===== config.mk =====
export PLATFORM = asap7
export DESIGN_NAME = ford_lamp_sequencer
export DESIGN_NICKNAME = d
export VERILOG_FILES = /design/src/rtl/ford_lamp_pkg.sv /design/src/rtl/lamp_tick_gen.sv /design/src/rtl/ford_lamp_sequencer.sv
export SDC_FILE = /design/constraint.sdc
export NUM_CORES = 1
export LEC_CHECK = 0
export BUFFER_PORTS_ARGS = -buffer_cell BUFx2_ASAP7_75t_R
export CAP_MARGIN = 20
export CORE_ASPECT_RATIO = 1.1
export CORE_MARGIN = 1.5
export CORE_UTILIZATION = 57
export CORNER = TC
export CTS_CLUSTER_SIZE = 10
export DETAILED_ROUTE_END_ITERATION = 10
export PLACE_DENSITY = 0.81
export SLEW_MARGIN = 20
export SYNTH_ARGS = -nofsm -noshare
export SYNTH_HDL_FRONTEND = slang
export SYNTH_SLANG_ARGS = --single-unit

===== constraint.sdc =====
# times in ps, capacitances in fF
create_clock -name clka -period 380 [get_ports clka]
set_clock_uncertainty 15 [all_clocks]
set_input_delay 19 -clock clka [delete_from_list [all_inputs] [get_ports clka]]
set_output_delay 19 -clock clka [all_outputs]
set_load 1 [all_outputs]

===== src/rtl/ford_lamp_pkg.sv =====
// Shared state encoding and lamp step patterns for the tail-lamp sequencer.
package ford_lamp_pkg;

  typedef enum logic [2:0] {
    ST_IDLE  = 3'd0,
    ST_ERR   = 3'd1,
    ST_SEQ_L = 3'd2,
    ST_SEQ_R = 3'd3,
    ST_HAZ   = 3'd4
  } state_t;

  localparam logic [2:0] LAMPS_ON  = 3'b111;
  localparam logic [2:0] LAMPS_OFF = 3'b000;

  // Element n is the pattern for step n; the sweep grows outward from the inner lamp.
  localparam logic [3:0][2:0] L_PAT = {3'b111, 3'b011, 3'b001, 3'b000};
  localparam logic [3:0][2:0] R_PAT = {3'b111, 3'b110, 3'b100, 3'b000};

endpackage


===== src/rtl/lamp_tick_gen.sv =====
// Step prescaler: emits a one-cycle tick every TICK_DIV cycles, restartable via clr.
module lamp_tick_gen #(
  parameter int unsigned TICK_DIV = 4
) (
  input  logic clka,
  input  logic RESTART_N,
  input  logic clr,
  output logic tick
);

  logic [7:0] cnt;

  assign tick = (cnt == 8'(TICK_DIV - 1));

  always_ff @(posedge clka or negedge RESTART_N) begin
    if (!RESTART_N) begin
      cnt <= '0;
    end else if (clr || tick) begin
      cnt <= '0;
    end else begin
      cnt <= cnt + 8'd1;
    end
  end

endmodule


===== src/rtl/ford_lamp_sequencer.sv =====
// Tail-lamp sequencer: brake, left/right sweep, hazard flash and conflicting-request error.
module ford_lamp_sequencer
  import ford_lamp_pkg::*;
#(
  parameter int unsigned TICK_DIV = 4
) (
  input  logic       clka,
  input  logic       RESTART_N,
  input  logic       BRAKE,
  input  logic       LEFT,
  input  logic       RIGHT,
  input  logic       HAZARD,
  output logic [2:0] L,
  output logic [2:0] R,
  output logic       ERROR,
  output logic       BUSY,
  output logic [2:0] p_state
);

  state_t     state, state_n;
  logic [1:0] step, step_n;
  logic       tick, clr;
  logic [2:0] l_n, r_n;
  logic       err_n, busy_n;
  logic [2:0] brake_lamps;

  lamp_tick_gen #(.TICK_DIV(TICK_DIV)) u_tick (
    .clka      (clka),
    .RESTART_N (RESTART_N),
    .clr       (clr),
    .tick      (tick)
  );

  assign brake_lamps = BRAKE ? LAMPS_ON : LAMPS_OFF;
  assign p_state     = state;

  always_comb begin
    state_n = state;
    case (state)
      ST_IDLE: begin
        if (HAZARD)              state_n = ST_HAZ;
        else if (LEFT && RIGHT)  state_n = ST_ERR;
        else if (LEFT)           state_n = ST_SEQ_L;
        else if (RIGHT)          state_n = ST_SEQ_R;
      end
      ST_ERR:   state_n = (LEFT && RIGHT) ? ST_ERR : ST_IDLE;
      ST_SEQ_L, ST_SEQ_R: begin
        if (HAZARD)                    state_n = ST_HAZ;
        else if (tick && step == 2'd3) state_n = ST_IDLE;
      end
      ST_HAZ:   if (!HAZARD) state_n = ST_IDLE;
      default:  state_n = ST_IDLE;
    endcase
  end

  // Any state change restarts both the prescaler and the step count.
  assign clr = (state_n != state);

  always_comb begin
    step_n = step;
    if (clr)       step_n = 2'd0;
    else if (tick) step_n = step + 2'd1;
  end

  // Outputs are decoded from the upcoming state so they change on the same edge.
  always_comb begin
    l_n    = LAMPS_OFF;
    r_n    = LAMPS_OFF;
    err_n  = 1'b0;
    busy_n = 1'b0;
    case (state_n)
      ST_IDLE: begin
        l_n = brake_lamps;
        r_n = brake_lamps;
      end
      ST_ERR:   err_n = 1'b1;
      ST_SEQ_L: begin
        l_n    = L_PAT[step_n];
        r_n    = brake_lamps;
        busy_n = 1'b1;
      end
      ST_SEQ_R: begin
        l_n    = brake_lamps;
        r_n    = R_PAT[step_n];
        busy_n = 1'b1;
      end
      ST_HAZ: begin
        l_n    = step_n[0] ? LAMPS_OFF : LAMPS_ON;
        r_n    = step_n[0] ? LAMPS_OFF : LAMPS_ON;
        busy_n = 1'b1;
      end
      default: ;
    endcase
  end

  always_ff @(posedge clka or negedge RESTART_N) begin
    if (!RESTART_N) begin
      state <= ST_IDLE;
      step  <= 2'd0;
      L     <= LAMPS_OFF;
      R     <= LAMPS_OFF;
      ERROR <= 1'b0;
      BUSY  <= 1'b0;
    end else begin
      state <= state_n;
      step  <= step_n;
      L     <= l_n;
      R     <= r_n;
      ERROR <= err_n;
      BUSY  <= busy_n;
    end
  end

endmodule


===== asap7_excerpts/config.mk =====
# Excerpt of asap7/config.mk
# A value set with ?= is a default, which the design's own settings replace.
export DONT_USE_CELLS          = *x1p*_ASAP7* *xp*_ASAP7*
export DONT_USE_CELLS          += SDF* ICG*
export MIN_ROUTING_LAYER       ?= M2
export MIN_CLK_ROUTING_LAYER   ?= M4
export MAX_ROUTING_LAYER       ?= M7

===== asap7_excerpts/tech.lef =====
# Excerpt of asap7/lef/asap7_tech_1x_201209.lef
LAYER M2
  TYPE ROUTING ;
  DIRECTION HORIZONTAL ;
  WIDTH 0.018 ;
  PITCH 0.045 0.036 ;
END M2
LAYER M3
  TYPE ROUTING ;
  DIRECTION VERTICAL ;
  PITCH 0.036 ;
  WIDTH 0.018 ;
END M3
LAYER M4
  TYPE ROUTING ;
  DIRECTION HORIZONTAL ;
  PITCH 0.048 ;
  WIDTH 0.024 ;
END M4
LAYER M5
  TYPE ROUTING ;
  DIRECTION VERTICAL ;
  PITCH 0.048 ;
  WIDTH 0.024 ;
END M5
LAYER M6
  TYPE ROUTING ;
  DIRECTION HORIZONTAL ;
  PITCH 0.064 ;
  WIDTH 0.032 ;
END M6
LAYER M7
  TYPE ROUTING ;
  DIRECTION VERTICAL ;
  PITCH 0.064 ;
  WIDTH 0.032 ;
  TYPE ROUTING ;
  DIRECTION VERTICAL ;
END M7
# Excerpt of asap7/lef/asap7sc7p5t_28_R_1x_220121a.lef
SITE asap7sc7p5t
  CLASS CORE ;
  SIZE 0.054 BY 0.270 ;
END asap7sc7p5t

===== asap7_excerpts/setRC.tcl =====
# Excerpt of asap7/setRC.tcl
# kohm/um and fF/um, for estimates until the routed wires are extracted.
set_layer_rc -layer M2 -resistance 4.62311E-02 -capacitance 1.84542E-01
set_layer_rc -layer M3 -resistance 3.63251E-02 -capacitance 1.53955E-01
set_layer_rc -layer M4 -resistance 2.03083E-02 -capacitance 1.89434E-01
set_layer_rc -layer M5 -resistance 1.93005E-02 -capacitance 1.71593E-01
set_layer_rc -layer M6 -resistance 1.18619E-02 -capacitance 1.76146E-01
set_layer_rc -layer M7 -resistance 1.25311E-02 -capacitance 1.47030E-01
set_wire_rc -signal -resistance 3.23151E-02 -capacitance 1.73323E-01
set_wire_rc -clock -resistance 5.13971E-02 -capacitance 1.44549E-01

===== asap7_excerpts/cells.lib =====
/* Parts of the Liberty data used for synthesis and timing (excerpt, values as in the source). It
   holds, for a selection of cell families, the type with the most total area after synthesis of run
   1. It also covers part of the worst setup path after synthesis of run 1. Delay tables are given
   for some arcs of that path. The other tables are samples, cut to their first index points. All
   files have the units and conditions of the first. Other cells, attributes and tables are omitted.
   */
/* asap7/lib/NLDM/asap7sc7p5t_AO_RVT_TT_nldm_211120.lib.gz */
library (asap7sc7p5t_AO_RVT_TT_nldm_211120) {
  delay_model : table_lookup;
  capacitive_load_unit (1,ff);
  leakage_power_unit : "1pW";
  time_unit : "1ps";
  voltage_unit : "1V";
  nom_temperature : 25;
  nom_voltage : 0.7;
  operating_conditions (PVT_0P7V_25C) {
    process : 1;
    temperature : 25;
    voltage : 0.7;
  }
  cell (AO21x1_ASAP7_75t_R) {
    area : 0.08748;
    leakage_power () {
      value : 121.333;
    }
    pin (Y) {
      direction : output;
      function : "(A1 * A2) + (B)";
    }
    pin (A1) {
      direction : input;
      capacitance : 0.556025;
      rise_capacitance : 0.556025;
      fall_capacitance : 0.547479;
    }
    pin (A2) {
      direction : input;
      capacitance : 0.57002;
      rise_capacitance : 0.57002;
      fall_capacitance : 0.56961;
    }
    pin (B) {
      direction : input;
      capacitance : 0.570737;
      rise_capacitance : 0.56451;
      fall_capacitance : 0.570737;
    }
  }
}
/* asap7/lib/NLDM/asap7sc7p5t_SEQ_RVT_TT_nldm_220123.lib */
library (asap7sc7p5t_SEQ_RVT_TT_nldm_220123) {
  lu_table_template (delay_template_7x7) {
    variable_1 : input_net_transition;
    variable_2 : total_output_net_capacitance;
  }
  power_lut_template (passive_power_template_7x1) {
    variable_1 : input_transition_time;
  }
  cell (DFFASRHQNx1_ASAP7_75t_R) {
    area : 0.37908;
    leakage_power () {
      value : 288.555;
    }
    pin (QN) {
      direction : output;
      function : "IQN";
      timing () {
        related_pin : "CLK";
        timing_sense : non_unate;
        timing_type : rising_edge;
        cell_fall (delay_template_7x7) {
          index_1 ("5, 10, 20, 40, 80, 160, 320");
          index_2 ("0.72, 1.44, 2.88, 5.76, 11.52, 23.04, 46.08");
          values ( \
            "52.3163, 58.133, 67.2161, 80.6453, 102.26, 141.037, 216.121", \
            "54.0278, 59.8579, 68.9454, 82.3745, 103.994, 142.767, 217.848", \
            "57.3852, 63.2169, 72.3062, 85.7377, 107.359, 146.133, 221.215", \
            "63.0432, 68.8819, 77.9739, 91.4094, 113.046, 151.79, 226.828", \
            "71.2421, 77.1001, 86.1947, 99.6339, 121.274, 160.028, 235.072", \
            "82.509, 88.3227, 97.4044, 110.844, 132.466, 171.227, 246.26", \
            "97.6352, 103.419, 112.47, 125.896, 147.549, 186.348, 261.403" \
          );
        }
      }
    }
    pin (CLK) {
      direction : input;
      capacitance : 0.462899;
      rise_capacitance : 0.462899;
      fall_capacitance : 0.461096;
      internal_power () {
        when : "(!D * !RESETN * !SETN * !QN)";
        rise_power (passive_power_template_7x1) {
          index_1 ("5, 10, 20");
          values ( \
            "0.267014, 0.264108, 0.259228" \
          );
        }
      }
    }
    pin (D) {
      direction : input;
      capacitance : 0.561679;
      rise_capacitance : 0.561679;
      fall_capacitance : 0.558755;
    }
    pin (RESETN) {
      direction : input;
      capacitance : 0.73979;
      rise_capacitance : 0.73979;
      fall_capacitance : 0.737324;
    }
    pin (SETN) {
      direction : input;
      capacitance : 1.07945;
      rise_capacitance : 1.07724;
      fall_capacitance : 1.07945;
    }
    ff (IQN,IQNN) {
      clear : "!SETN";
      clocked_on : "CLK";
      next_state : "!D";
      preset : "!RESETN";
    }
  }
}
/* asap7/lib/NLDM/asap7sc7p5t_SIMPLE_RVT_TT_nldm_211120.lib.gz */
library (asap7sc7p5t_SIMPLE_RVT_TT_nldm_211120) {
  lu_table_template (delay_template_7x7_x1) {
    variable_1 : input_net_transition;
    variable_2 : total_output_net_capacitance;
  }
  cell (AND3x1_ASAP7_75t_R) {
    area : 0.08748;
    leakage_power () {
      value : 100.76;
    }
    pin (Y) {
      direction : output;
      function : "(A * B * C)";
    }
    pin (A) {
      direction : input;
      capacitance : 0.589755;
      rise_capacitance : 0.589102;
      fall_capacitance : 0.589755;
    }
    pin (B) {
      direction : input;
      capacitance : 0.553015;
      rise_capacitance : 0.553015;
      fall_capacitance : 0.541101;
    }
    pin (C) {
      direction : input;
      capacitance : 0.55229;
      rise_capacitance : 0.55229;
      fall_capacitance : 0.539277;
    }
  }
  cell (NAND2x1_ASAP7_75t_R) {
    area : 0.08748;
    leakage_power () {
      value : 91.2355;
    }
    pin (Y) {
      direction : output;
      function : "(!A) + (!B)";
    }
    pin (A) {
      direction : input;
      capacitance : 0.990183;
      rise_capacitance : 0.990183;
      fall_capacitance : 0.953971;
    }
    pin (B) {
      direction : input;
      capacitance : 0.990331;
      rise_capacitance : 0.988843;
      fall_capacitance : 0.990331;
    }
  }
  cell (OR5x2_ASAP7_75t_R) {
    area : 0.13122;
    pin (Y) {
      direction : output;
      function : "(A) + (B) + (C) + (D) + (E)";
      timing () {
        related_pin : "C";
        timing_sense : positive_unate;
        timing_type : combinational;
        cell_fall (delay_template_7x7_x1) {
          index_1 ("5, 10, 20, 40, 80, 160, 320");
          index_2 ("1.44, 2.88, 5.76, 11.52, 23.04, 46.08, 92.16");
          values ( \
            "53.2552, 58.4518, 66.5932, 79.506, 101.259, 140.421, 215.876", \
            "54.3996, 59.6057, 67.7234, 80.67, 102.407, 141.558, 217.028", \
            "56.4595, 61.6536, 69.7851, 82.7386, 104.453, 143.644, 219.075", \
            "60.275, 65.476, 73.6096, 86.5633, 108.294, 147.463, 222.909", \
            "67.45, 72.6441, 80.8973, 93.8941, 115.574, 154.689, 230.117", \
            "78.4742, 83.9434, 92.4244, 105.734, 127.87, 167.446, 242.964", \
            "95.5732, 101.402, 110.337, 124.062, 146.589, 186.541, 262.612" \
          );
        }
      }
    }
    pin (A) {
      direction : input;
      capacitance : 0.517105;
      rise_capacitance : 0.517105;
      fall_capacitance : 0.514961;
    }
    pin (B) {
      direction : input;
      capacitance : 0.469478;
      rise_capacitance : 0.457891;
      fall_capacitance : 0.469478;
    }
    pin (C) {
      direction : input;
      capacitance : 0.467634;
      rise_capacitance : 0.455843;
      fall_capacitance : 0.467634;
    }
    pin (D) {
      direction : input;
      capacitance : 0.469152;
      rise_capacitance : 0.456559;
      fall_capacitance : 0.469152;
    }
    pin (E) {
      direction : input;
      capacitance : 0.506193;
      rise_capacitance : 0.492703;
      fall_capacitance : 0.506193;
    }
  }
}

# Cells and area after synthesis of run 1, for the excerpt's cell types
[synth_cells_by_type] lib_cell="DFFASRHQNx1" n=21 area_um2=7.961
[synth_cells_by_type] lib_cell="AND3x1" n=15 area_um2=1.312
[synth_cells_by_type] lib_cell="NAND2x1" n=12 area_um2=1.050
[synth_cells_by_type] lib_cell="AO21x1" n=8 area_um2=0.700
[synth_cells_by_type] lib_cell="OR5x2" n=1 area_um2=0.131
[synth_cells_by_type] lib_cell="types not in the excerpt (19)" n=62 area_um2=5.438
[synth_cells_by_type] lib_cell="total" n=119 area_um2=16.592

# Worst setup path after synthesis of run 1, arc by arc
# OpenSTA, ideal clock, no wires.
[synth_launch] kind="reg2reg" launch_clock_arrival_ps=0.0
[synth_path_arcs] lib_cell="DFFASRHQNx1" arc="CLK to QN" edge_in_out="rise to fall" in_slew_ps=0.0 fanout=5 output_load_fF=3.52 arc_delay_ps=68.5 out_arrival_ps=68.5
[synth_path_arcs] lib_cell="OR2x2" arc="B to Y" edge_in_out="fall to fall" in_slew_ps=42.2 fanout=2 output_load_fF=1.46 arc_delay_ps=33.8 out_arrival_ps=102.3
[synth_path_arcs] lib_cell="OR5x2" arc="C to Y" edge_in_out="fall to fall" in_slew_ps=12.2 fanout=6 output_load_fF=3.83 arc_delay_ps=62.7 out_arrival_ps=165.0
[synth_path_arcs] lib_cell="AO32x1" arc="B1 to Y" edge_in_out="fall to fall" in_slew_ps=29.1 fanout=4 output_load_fF=2.63 arc_delay_ps=43.5 out_arrival_ps=208.5
[synth_path_arcs] lib_cell="AND3x1" arc="A to Y" edge_in_out="fall to fall" in_slew_ps=24.1 fanout=1 output_load_fF=1.20 arc_delay_ps=21.7 out_arrival_ps=230.2
[synth_path_arcs] lib_cell="BUFx6f" arc="A to Y" edge_in_out="fall to fall" in_slew_ps=11.6 fanout=5 output_load_fF=3.86 arc_delay_ps=19.0 out_arrival_ps=249.3
[synth_path_arcs] lib_cell="OAI22x1" arc="A2 to Y" edge_in_out="fall to rise" in_slew_ps=9.1 fanout=3 output_load_fF=1.62 arc_delay_ps=15.2 out_arrival_ps=264.4
[synth_path_arcs] lib_cell="OR2x2" arc="A to Y" edge_in_out="rise to rise" in_slew_ps=29.0 fanout=1 output_load_fF=0.56 arc_delay_ps=24.5 out_arrival_ps=288.9
[synth_path_end] arrival_ps=288.9 required_time_ps=346.3 slack_ps=57.4

==> impl_metrics.yaml, run 1 <==
run_status:
  outcome: "complete, no violations"
layout:
  n_antenna_cell: 0
  finalNetCount: 168
  area_growth_syn_to_layout_pct: 21.5
  final_cell_mix: "BUFx2 (24), DFFASRHQNx1 (21), TIEHIx1 (21)"
  final_common_cell: "BUFx2"
  fill_cells: 153
  design_area_um2: 20.2
  drive_above_1_share: 0.298
worst_hold_path:
  worstHoldStart: "HAZARD"
  hold_depth: 3
  hp-class: "input pin to flip-flop"
  hold_path_end: "BUSY"
clock_network:
  cts_made_buffers: 3
  root_buffer: "BUFx2"
  path_clk_slew_ps: 35
  cts_tree: "done"
  insertion_delay_ps: 47
  htreeDepth: 1
  cts_max_path_buffers: 2
  postCtsSetupRepairBufs: 0
  clkSinkCount: 21
  cts_resized: 0
pwr:
  finalPower_mw: 0.135
  ir_worst_vdd_mv: 3.74
  power_leakage_nw: 13.4
  powerDensity_mw_per_mm2: 6690
synth:
  syn_area_um2: 16.6
  ys_types: 24
  synthCells: 119
  ys_warn_count: 1
  avgSynthCellArea_um2: 0.139
  yosysSeqAreaShare: 0.480
  synth.ff_latch_count: 21
global_route:
  track_usage: 0.0470
  gr-total-overflow: 0
  grt_pass1_wl_um: 444
  grt_pass1_vias: 1009
  grt_max_degree: 22
die:
  die_x_um: 8.14
  row_count: 20
  core_area_um2: 27.7
  dieArea_um2: 70.5
  die_h_um: 8.66
  ios: 17
  initial_core_util: 0.599
route:
  m4_length_um: 26
  routed-wl-m3_um: 122
  drtPass1Iterations: 4
  vias_per_cell: 5.50
  drc_errors: 0
  via_count: 1105
  wire_per_inst_um: 1.28
  m2_length_um: 99
  wl_um: 257
  ant_nets: 0
  initialDrtViolationCount: 36
sta:
  fin_setup_tns_ps: 0
  max_freq_mhz: 2950
  finalHoldViolCount: 0
  setup_violations: 0
  maxSlewHeadroom: 0.725
  tightest_slew_ps: 87.9
  post-route-period-util: 0.892
  grt_setup_unrepaired: "false"
  layout_min_cycle_time_ps: 339
  slew_violations: 0
worst_setup_path:
  critPathCaptureType: "flip-flop"
  crit_path_start_kind: "flip-flop"
  crit_type: "flip-flop to flip-flop"
  path_max_fanout: 6
  cp.arrival_ps: 355
  r2r-start: "u_tick.cnt[0]"
  worstPathRequired_ps: 396
  r2r_setup_slack_ps: 41
  r2r_end: "R[0]"
  r2r_cells: 6
placement:
  gp_congestion: 0.496
  dpl_cell_area_um2: 19.6
  port_buffers: 16
  hpwl_um: 207
job:
  drv_cap: 0
worst max-delay path: stages, from the launching register on:
cell,delay [ps]
DFFASRHQNx1,81
OR2x2,35
OR5x2,64
AO32x1,45
AND3x1,33
OAI22x1,24
OR2x2,25
worst max path at each step:
| stage | cells past startpoint | slack [ps] | to | start |
|---|---|---|---|---|
| 2_1_floorplan | 7 | 57 | R[0] | u_tick.cnt[0] |
| 3_3_place_gp | 6 | 55 | R[0] | u_tick.cnt[0] |
| 3_5_place_dp | 6 | 50 | R[0] | u_tick.cnt[0] |
| 4_1_cts | 6 | 42 | R[0] | u_tick.cnt[0] |
| 5_1_grt | 6 | 31 | R[0] | u_tick.cnt[0] |
| 6_report | 6 | 41 | R[0] | u_tick.cnt[0] |
synth_stat cells:
master / n / share of area
DFFASRHQNx1: 21 / 0.48
INVx1: 16 / 0.042
AND3x1: 15 / 0.079
NAND2x1: 12 / 0.063
AND2x2: 8 / 0.042
AO21x1: 8 / 0.042
OR3x1: 7 / 0.037
OR2x2: 6 / 0.032
AND4x1: 4 / 0.025
NOR2x1: 3 / 0.016
XOR2x2: 3 / 0.029
AOI21x1: 2 / 0.014
OA21x2: 2 / 0.012
XNOR2x2: 2 / 0.019
AND4x2: 1 / 0.0070
AO32x1: 1 / 0.0070
BUFx2: 1 / 0.0044
BUFx6f: 1 / 0.0088
OA211x2: 1 / 0.0070
OAI21x1: 1 / 0.0070
OAI22x1: 1 / 0.0088
OR5x1: 1 / 0.0070
OR5x2: 1 / 0.0079
TIEHIx1: 1 / 0.0026
registers in the layout, indices dropped and copies added, names as in the netlist:
name        count
u_tick.cnt      8
L               3
R               3
p_state         3
step            2
BUSY            1
ERROR           1
cell type report:
type,count,area (um2),share of cell area
tie cells,21,0.919,0.0456
well taps,40,1.17,0.0578
flip-flops and latches,21,7.96,0.395
multi-input cells,79,7.67,0.380
inverters,16,0.700,0.0347
clock buffers,4,0.292,0.0145
repair buffers,20,1.46,0.0723
cells by family (layout without fill, tap and decap cells):
family,count (synthesis),count (layout),share of synthesized area
flops,21,21,0.480
buf+inv,18,40,0.0554
other cells,1,21,0.00264
xor+xnor,5,5,0.0483
simple gates,58,58,0.315
compound gates,16,16,0.0984
through the flow:
step	hold slack [ps]	setup WS (ps)	util	std cells
6_report	3.65	40.9	0.728	201
5_1_grt	3.90	30.9	0.728	201
4_1_cts	1.33	41.9	0.728	201
3_5_place_dp	20.0	50.2	0.707	193
3_3_place_gp	19.2	55.5	0.707	193
2_1_floorplan	-17.2	57.4	-	139
power breakdown:
group          internal (mW)  switching [mW]
Clock                 0.0108          0.0189
Sequential            0.0552         0.00515
Combinational         0.0217          0.0231
Total                 0.0877          0.0472
what timing repair did:
action,4_1_cts,5_1_grt
hold endpoints to repair,25,0
setup endpoints to repair,0,0
hold buffers,4,0
routing by layer:
metal / track usage / vias to the layer above / part of all wire
M7: 0 / - / 0
M6: 0 / 0 / 0
M5: 0.0219 / 0 / 0.035
M4: 0.0185 / 8 / 0.10
M3: 0.0856 / 51 / 0.47
M2: 0.106 / 588 / 0.39
M1: - / 458 / -
Power figures use the tool's default switching activity.
==> run 2: changes to the inputs <==
--- a/config.mk
+++ b/config.mk
@@ -13,8 +13,10 @@
 export CORNER = TC
 export CTS_CLUSTER_SIZE = 10
 export DETAILED_ROUTE_END_ITERATION = 10
-export PLACE_DENSITY = 0.81
+export PLACE_DENSITY = 0.88
 export SLEW_MARGIN = 20
 export SYNTH_ARGS = -nofsm -noshare
 export SYNTH_HDL_FRONTEND = slang
+export SYNTH_HIERARCHICAL = 1
+export SYNTH_MINIMUM_KEEP_SIZE = 0
 export SYNTH_SLANG_ARGS = --single-unit
==> impl_metrics.yaml, run 2 <==
worst_setup_path:
  crit_path_start_kind: "flip-flop"
  r2r_cells: 8
  cp.arrival_ps: 397
  crit_family: "compound AO/OA/AOI/OAI gates"
  cp_num_buf_inv: 1
  crit_type: "flip-flop to flip-flop"
  worstPathRequired_ps: 410
  r2r_end: "L[2]"
  critPathMaxStageDelay_ps: 75
  critPathCaptureType: "flip-flop"
  r2r-start: "u_tick/cnt[3]"
  path_max_fanout: 5
  slowest_stage: "DFFASRHQNx1"
  r2r_setup_slack_ps: 13
  worstPathCellList: "AND4x1, AND3x1, INVx1, OR3x1, AO22x1, AO21x1, AO32x1, AO21x2"
sta:
  slew_violations: 0
  fin_ws_ps: 13.4
  tightest_slew_ps: 105
  fin_setup_tns_ps: 0
  maxSlewHeadroom: 0.673
  holdWs_ps: 9.06
  layout_min_cycle_time_ps: 367
  setup_violations: 0
  grt_setup_unrepaired: "false"
  finalHoldViolCount: 0
  max_freq_mhz: 2730
  post-route-period-util: 0.965
synth:
  ys_top_cells_by_area: "DFFASRHQNx1 (44%), AND3x1 (5.3%), INVx1 (4.3%)"
  synth.ff_latch_count: 21
  avgSynthCellArea_um2: 0.143
  async_flop_share: 1.00
  synth_top_area_cell: "DFFASRHQNx1"
  syn_area_um2: 18.1
  synth.most_common_cell: "DFFASRHQNx1"
  synthCells: 127
  yosysSeqAreaShare: 0.439
  synth_flop_cell: "DFFASRHQNx1"
  synth_top_area_frac: 0.439
  synth_common_cells: "DFFASRHQNx1 (21), INVx1 (18), AND3x1 (11)"
  ys_types: 32
  ys_warn_count: 33
pwr:
  switching_power_mw: 0.0553
  powerDensity_mw_per_mm2: 7270
  power_leakage_nw: 15.3
  ir_worst_vdd_mv: 5.22
  p_seq_frac: 0.399
  p_int_mw: 0.105
  comb_power_share: 0.360
  power_frac_clock: 0.241
  p_sw_frac: 0.345
clock_network:
  insertion_delay_ps: 47
  clkSinkCount: 21
  postCtsSetupRepairBufs: 0
  htreeDepth: 1
  cts_max_path_buffers: 2
  cts_tree: "done"
  cts_made_buffers: 3
  root_buffer: "BUFx2"
  path_clk_slew_ps: 35
layout:
  final_common_cell: "BUFx2"
  top_register: "u_tick/cnt"
  largest_register_ffs: 8
  fill_cells: 163
  design_area_um2: 22.0
  seq_area_um2: 7.96
  final_cell_mix: "BUFx2 (24), DFFASRHQNx1 (21), TIEHIx1 (21)"
  multiInputGateArea_um2: 8.44
  finalNetCount: 179
  area_growth_syn_to_layout_pct: 21.5
  final_cells: 214
  drive_above_1_share: 0.384
  n_antenna_cell: 0
die:
  core_area_um2: 30.3
  initial_core_util: 0.598
  dieArea_um2: 74.7
  die_x_um: 8.38
  ios: 17
  die_h_um: 8.92
  row_count: 21
run_status:
  outcome: "complete, no violations"
placement:
  placedCellCount: 205
  hpwl_um: 237
  port_buffers: 16
  dpl_cell_area_um2: 21.2
  dp_slack_ps: 21.1
  gp_congestion: 0.504
global_route:
  grt_pass1_vias: 1178
  grt_pass1_wl_um: 513
  gr-total-overflow: 0
  grt_max_degree: 22
  track_usage: 0.0528
job:
  drv_cap: 0
route:
  wire_per_inst_um: 1.43
  initialDrtViolationCount: 42
  drc_errors: 0
  vias_per_cell: 5.68
  via_count: 1215
  ant_nets: 0
  drtPass1Iterations: 3
  wl_um: 307
worst_hold_path:
  hp-class: "input pin to async pin"
[run 2: changes by cell type after synthesis, sizes merged, moves of 2 or more]
cell / change
OR2: -3
AO21: +2
OR4: +5
NAND2: -12
INV: +7
AND3: -2
NOR2: +5
[run 2: repair_timing]
action,CTS,global route
hold buffers,4,1
endpoints found under the hold margin,22,1
resized for setup,0,0
[run 2: cell families after synthesis]
logic type	after synthesis	synth area share
xor+xnor	7	0.0619
buf+inv	26	0.0908
simple gates	50	0.275
flops	21	0.439
compound gates	21	0.129
other cells	2	0.00482
[run 2: worst max-delay path by stage]
| stage | depth (start not counted) | slack (ps) | endpoint | start |
|---|---|---|---|---|
| after floorplan | 9 | 24 | L[0] | u_tick/cnt[5] |
| after global placement | 8 | 31 | L[2] | u_tick/cnt[3] |
| after detailed placement | 8 | 21 | L[2] | u_tick/cnt[3] |
| after CTS | 8 | 16 | L[1] | u_tick/cnt[3] |
| after global routing | 8 | 5 | L[1] | u_tick/cnt[3] |
| final | 8 | 13 | L[2] | u_tick/cnt[3] |
[run 2: power groups by stage]
stage | Sequential, mW | Clock (mW) | Combinational (mW)
finish | 0.0639 | 0.0386 | 0.0577
global route | 0.0644 | 0.0413 | 0.0607
CTS | 0.0639 | 0.0392 | 0.0576
detailed placement | 0.0655 | 0 | 0.0566
global placement | 0.0653 | 0 | 0.0558
floorplan | 0.0642 | 0 | 0.0451
[run 2: area by class of cell]
cell class / instances / area share
Sequential cell: 21 / 0.361
Clock buffer: 4 / 0.0192
Tap cell: 42 / 0.0556
Tie cell: 21 / 0.0417
Timing Repair Buffer: 25 / 0.0854
Multi-Input combinational cell: 78 / 0.383
Inverter: 23 / 0.0536
[run 2: worst register-to-register path, stage by stage, from the launching register on]
cell,delay [ps]
DFFASRHQNx1,75
AND4x1,42
AND3x1,38
INVx1,13
OR3x1,40
AO22x1,47
AO21x1,31
AO32x1,36
AO21x2,28
[run 2: routing by layer]
metal	global-route usage	wire length, um	share of wire
M2	0.105	107	0.35
M3	0.115	163	0.53
M4	0.0173	25	0.081
M5	0.0184	10	0.033
M6	0	0	0
M7	0	0	0
[run 2: per-stage QoR]
stage | utilization | total power [mW]
6_report | 0.727 | 0.160
5_1_grt | 0.727 | 0.166
3_5_place_dp | 0.701 | 0.122
2_1_floorplan | - | 0.109
4_1_cts | 0.724 | 0.161
3_3_place_gp | 0.701 | 0.121
==> run 3: changes to the inputs <==
--- a/config.mk
+++ b/config.mk
@@ -7,7 +7,7 @@
 export LEC_CHECK = 0
 export BUFFER_PORTS_ARGS = -buffer_cell BUFx2_ASAP7_75t_R
 export CAP_MARGIN = 20
-export CORE_ASPECT_RATIO = 1.1
+export CORE_ASPECT_RATIO = 0.75
 export CORE_MARGIN = 1.5
 export CORE_UTILIZATION = 57
 export CORNER = TC
@@ -17,6 +17,4 @@
 export SLEW_MARGIN = 20
 export SYNTH_ARGS = -nofsm -noshare
 export SYNTH_HDL_FRONTEND = slang
-export SYNTH_HIERARCHICAL = 1
-export SYNTH_MINIMUM_KEEP_SIZE = 0
 export SYNTH_SLANG_ARGS = --single-unit
==> impl_metrics.yaml, run 3 (same netlist as run 1, synthesis figures left out) <==
layout:
  final_common_cell: "BUFx2"
  largest_register_ffs: 8
  top_register: "u_tick.cnt"
  area_growth_syn_to_layout_pct: 20.9
  finalNetCount: 168
  n_antenna_cell: 0
  fin_util: 0.748
  drive_above_1_share: 0.298
  design_area_um2: 20.1
  final_cell_mix: "BUFx2 (23), DFFASRHQNx1 (21), TIEHIx1 (21)"
placement:
  hpwl_um: 221
  gp_congestion: 0.468
  dpl_cell_area_um2: 19.3
  dp_slack_ps: 48.1
  port_buffers: 16
sta:
  finalHoldViolCount: 0
  tightest_slew_ps: 87.9
  layout_min_cycle_time_ps: 341
  grt_setup_unrepaired: "false"
  maxSlewHeadroom: 0.725
  post-route-period-util: 0.896
  fin_ws_ps: 39.5
  fin_setup_tns_ps: 0
  max_freq_mhz: 2940
  slew_violations: 0
  setup_violations: 0
route:
  via_count: 1173
  drtPass1Iterations: 2
  drc_errors: 0
  wire_per_inst_um: 1.40
  ant_nets: 0
  vias_per_cell: 6.08
  wl_um: 271
  initialDrtViolationCount: 29
worst_setup_path:
  worstPathCellList: "OR2x2, OR5x2, AO32x1, AND3x1, OAI22x1, OR2x2"
  slowest_stage: "DFFASRHQNx1"
  crit_family: "simple AND/OR/NAND/NOR gates"
  worstPathRequired_ps: 397
  path_max_fanout: 6
  crit_type: "flip-flop to flip-flop"
  crit_path_start_kind: "flip-flop"
  cp.arrival_ps: 358
  critPathCaptureType: "flip-flop"
  cpMostUsedCell: "OR2x2"
  critPathMaxStageDelay_ps: 81
  cp_num_buf_inv: 0
run_status:
  outcome: "complete, no violations"
clock_network:
  holdBufCountCts: 4
  root_buffer: "BUFx2"
  path_clk_slew_ps: 35
  cts_tree: "done"
  cts_resized: 0
  cts_made_buffers: 3
  htreeDepth: 1
  postCtsSetupRepairBufs: 0
  clkSinkCount: 21
  insertion_delay_ps: 47
  cts_max_path_buffers: 2
global_route:
  grt_max_degree: 22
  gr-total-overflow: 0
  grt_pass1_wl_um: 481
  track_usage: 0.0505
  grt_pass1_vias: 1145
die:
  dieArea_um2: 70.8
  ios: 17
  initial_core_util: 0.618
  row_count: 16
  core_area_um2: 26.8
  die_h_um: 7.67
  die_x_um: 9.23
pwr:
  power_leakage_nw: 13.6
  powerDensity_mw_per_mm2: 7220
  ir_worst_vdd_mv: 2.62
worst_hold_path:
  hp-class: "input pin to flip-flop"
job:
  drv_cap: 0
[run 3: tightest hold or removal path: stages]
cell	delay [ps]
BUFx2	20
NAND2x1	32
NAND2x1	13
[run 3: worst paths after layout]
check | from | endpoint | slack (ps) | cells after the start
setup / recovery | u_tick.cnt[0] | R[0] | 39 | 6
hold / removal | HAZARD | BUSY | 2 | 3
setup reg to reg | u_tick.cnt[0] | R[0] | 39 | 6
hold reg to reg | u_tick.cnt[6] | u_tick.cnt[6] | 63 | 2
max in group asynchronous | RESTART_N | BUSY | 316 | 4
min in group asynchronous | RESTART_N | u_tick.cnt[7] | 7 | 4
[run 3: layout make-up]
type                       instances  area, um2
tap                               32      0.933
clock buffer                       4      0.423
fill                             134       6.77
sequential                        21       7.96
multi-input combinational         79       7.67
tie                               21      0.919
inverter                          16      0.700
timing repair buffer              20       1.46
[run 3: where the power goes]
| part | internal, mW | leakage (nW) | total (mW) | switching [mW] |
|---|---|---|---|---|
| Combinational | 0.0217 | 9.79 | 0.0455 | 0.0238 |
| Clock | 0.0192 | 0.512 | 0.0389 | 0.0198 |
| Sequential | 0.0552 | 3.32 | 0.0604 | 0.00523 |
| Total | 0.0961 | 13.6 | 0.145 | 0.0488 |
[run 3: through the flow]
step | instances | hold slack, ps | power, mW
2_1_floorplan | 139 | -17.2 | 0.0942
3_3_place_gp | 185 | 19.5 | 0.106
3_5_place_dp | 185 | 19.7 | 0.107
4_1_cts | 193 | 1.80 | 0.146
5_1_grt | 193 | 3.52 | 0.150
6_report | 193 | 2.22 | 0.145
[run 3: per-layer routing]
metal / track usage / routed length [um] / vias to the layer above
M7: 0 / 0 / -
M6: 0 / 0 / 0
M5: 0.0104 / 9 / 0
M4: 0.0176 / 31 / 10
M3: 0.113 / 136 / 76
M2: 0.102 / 93 / 629
M1: - / - / 458
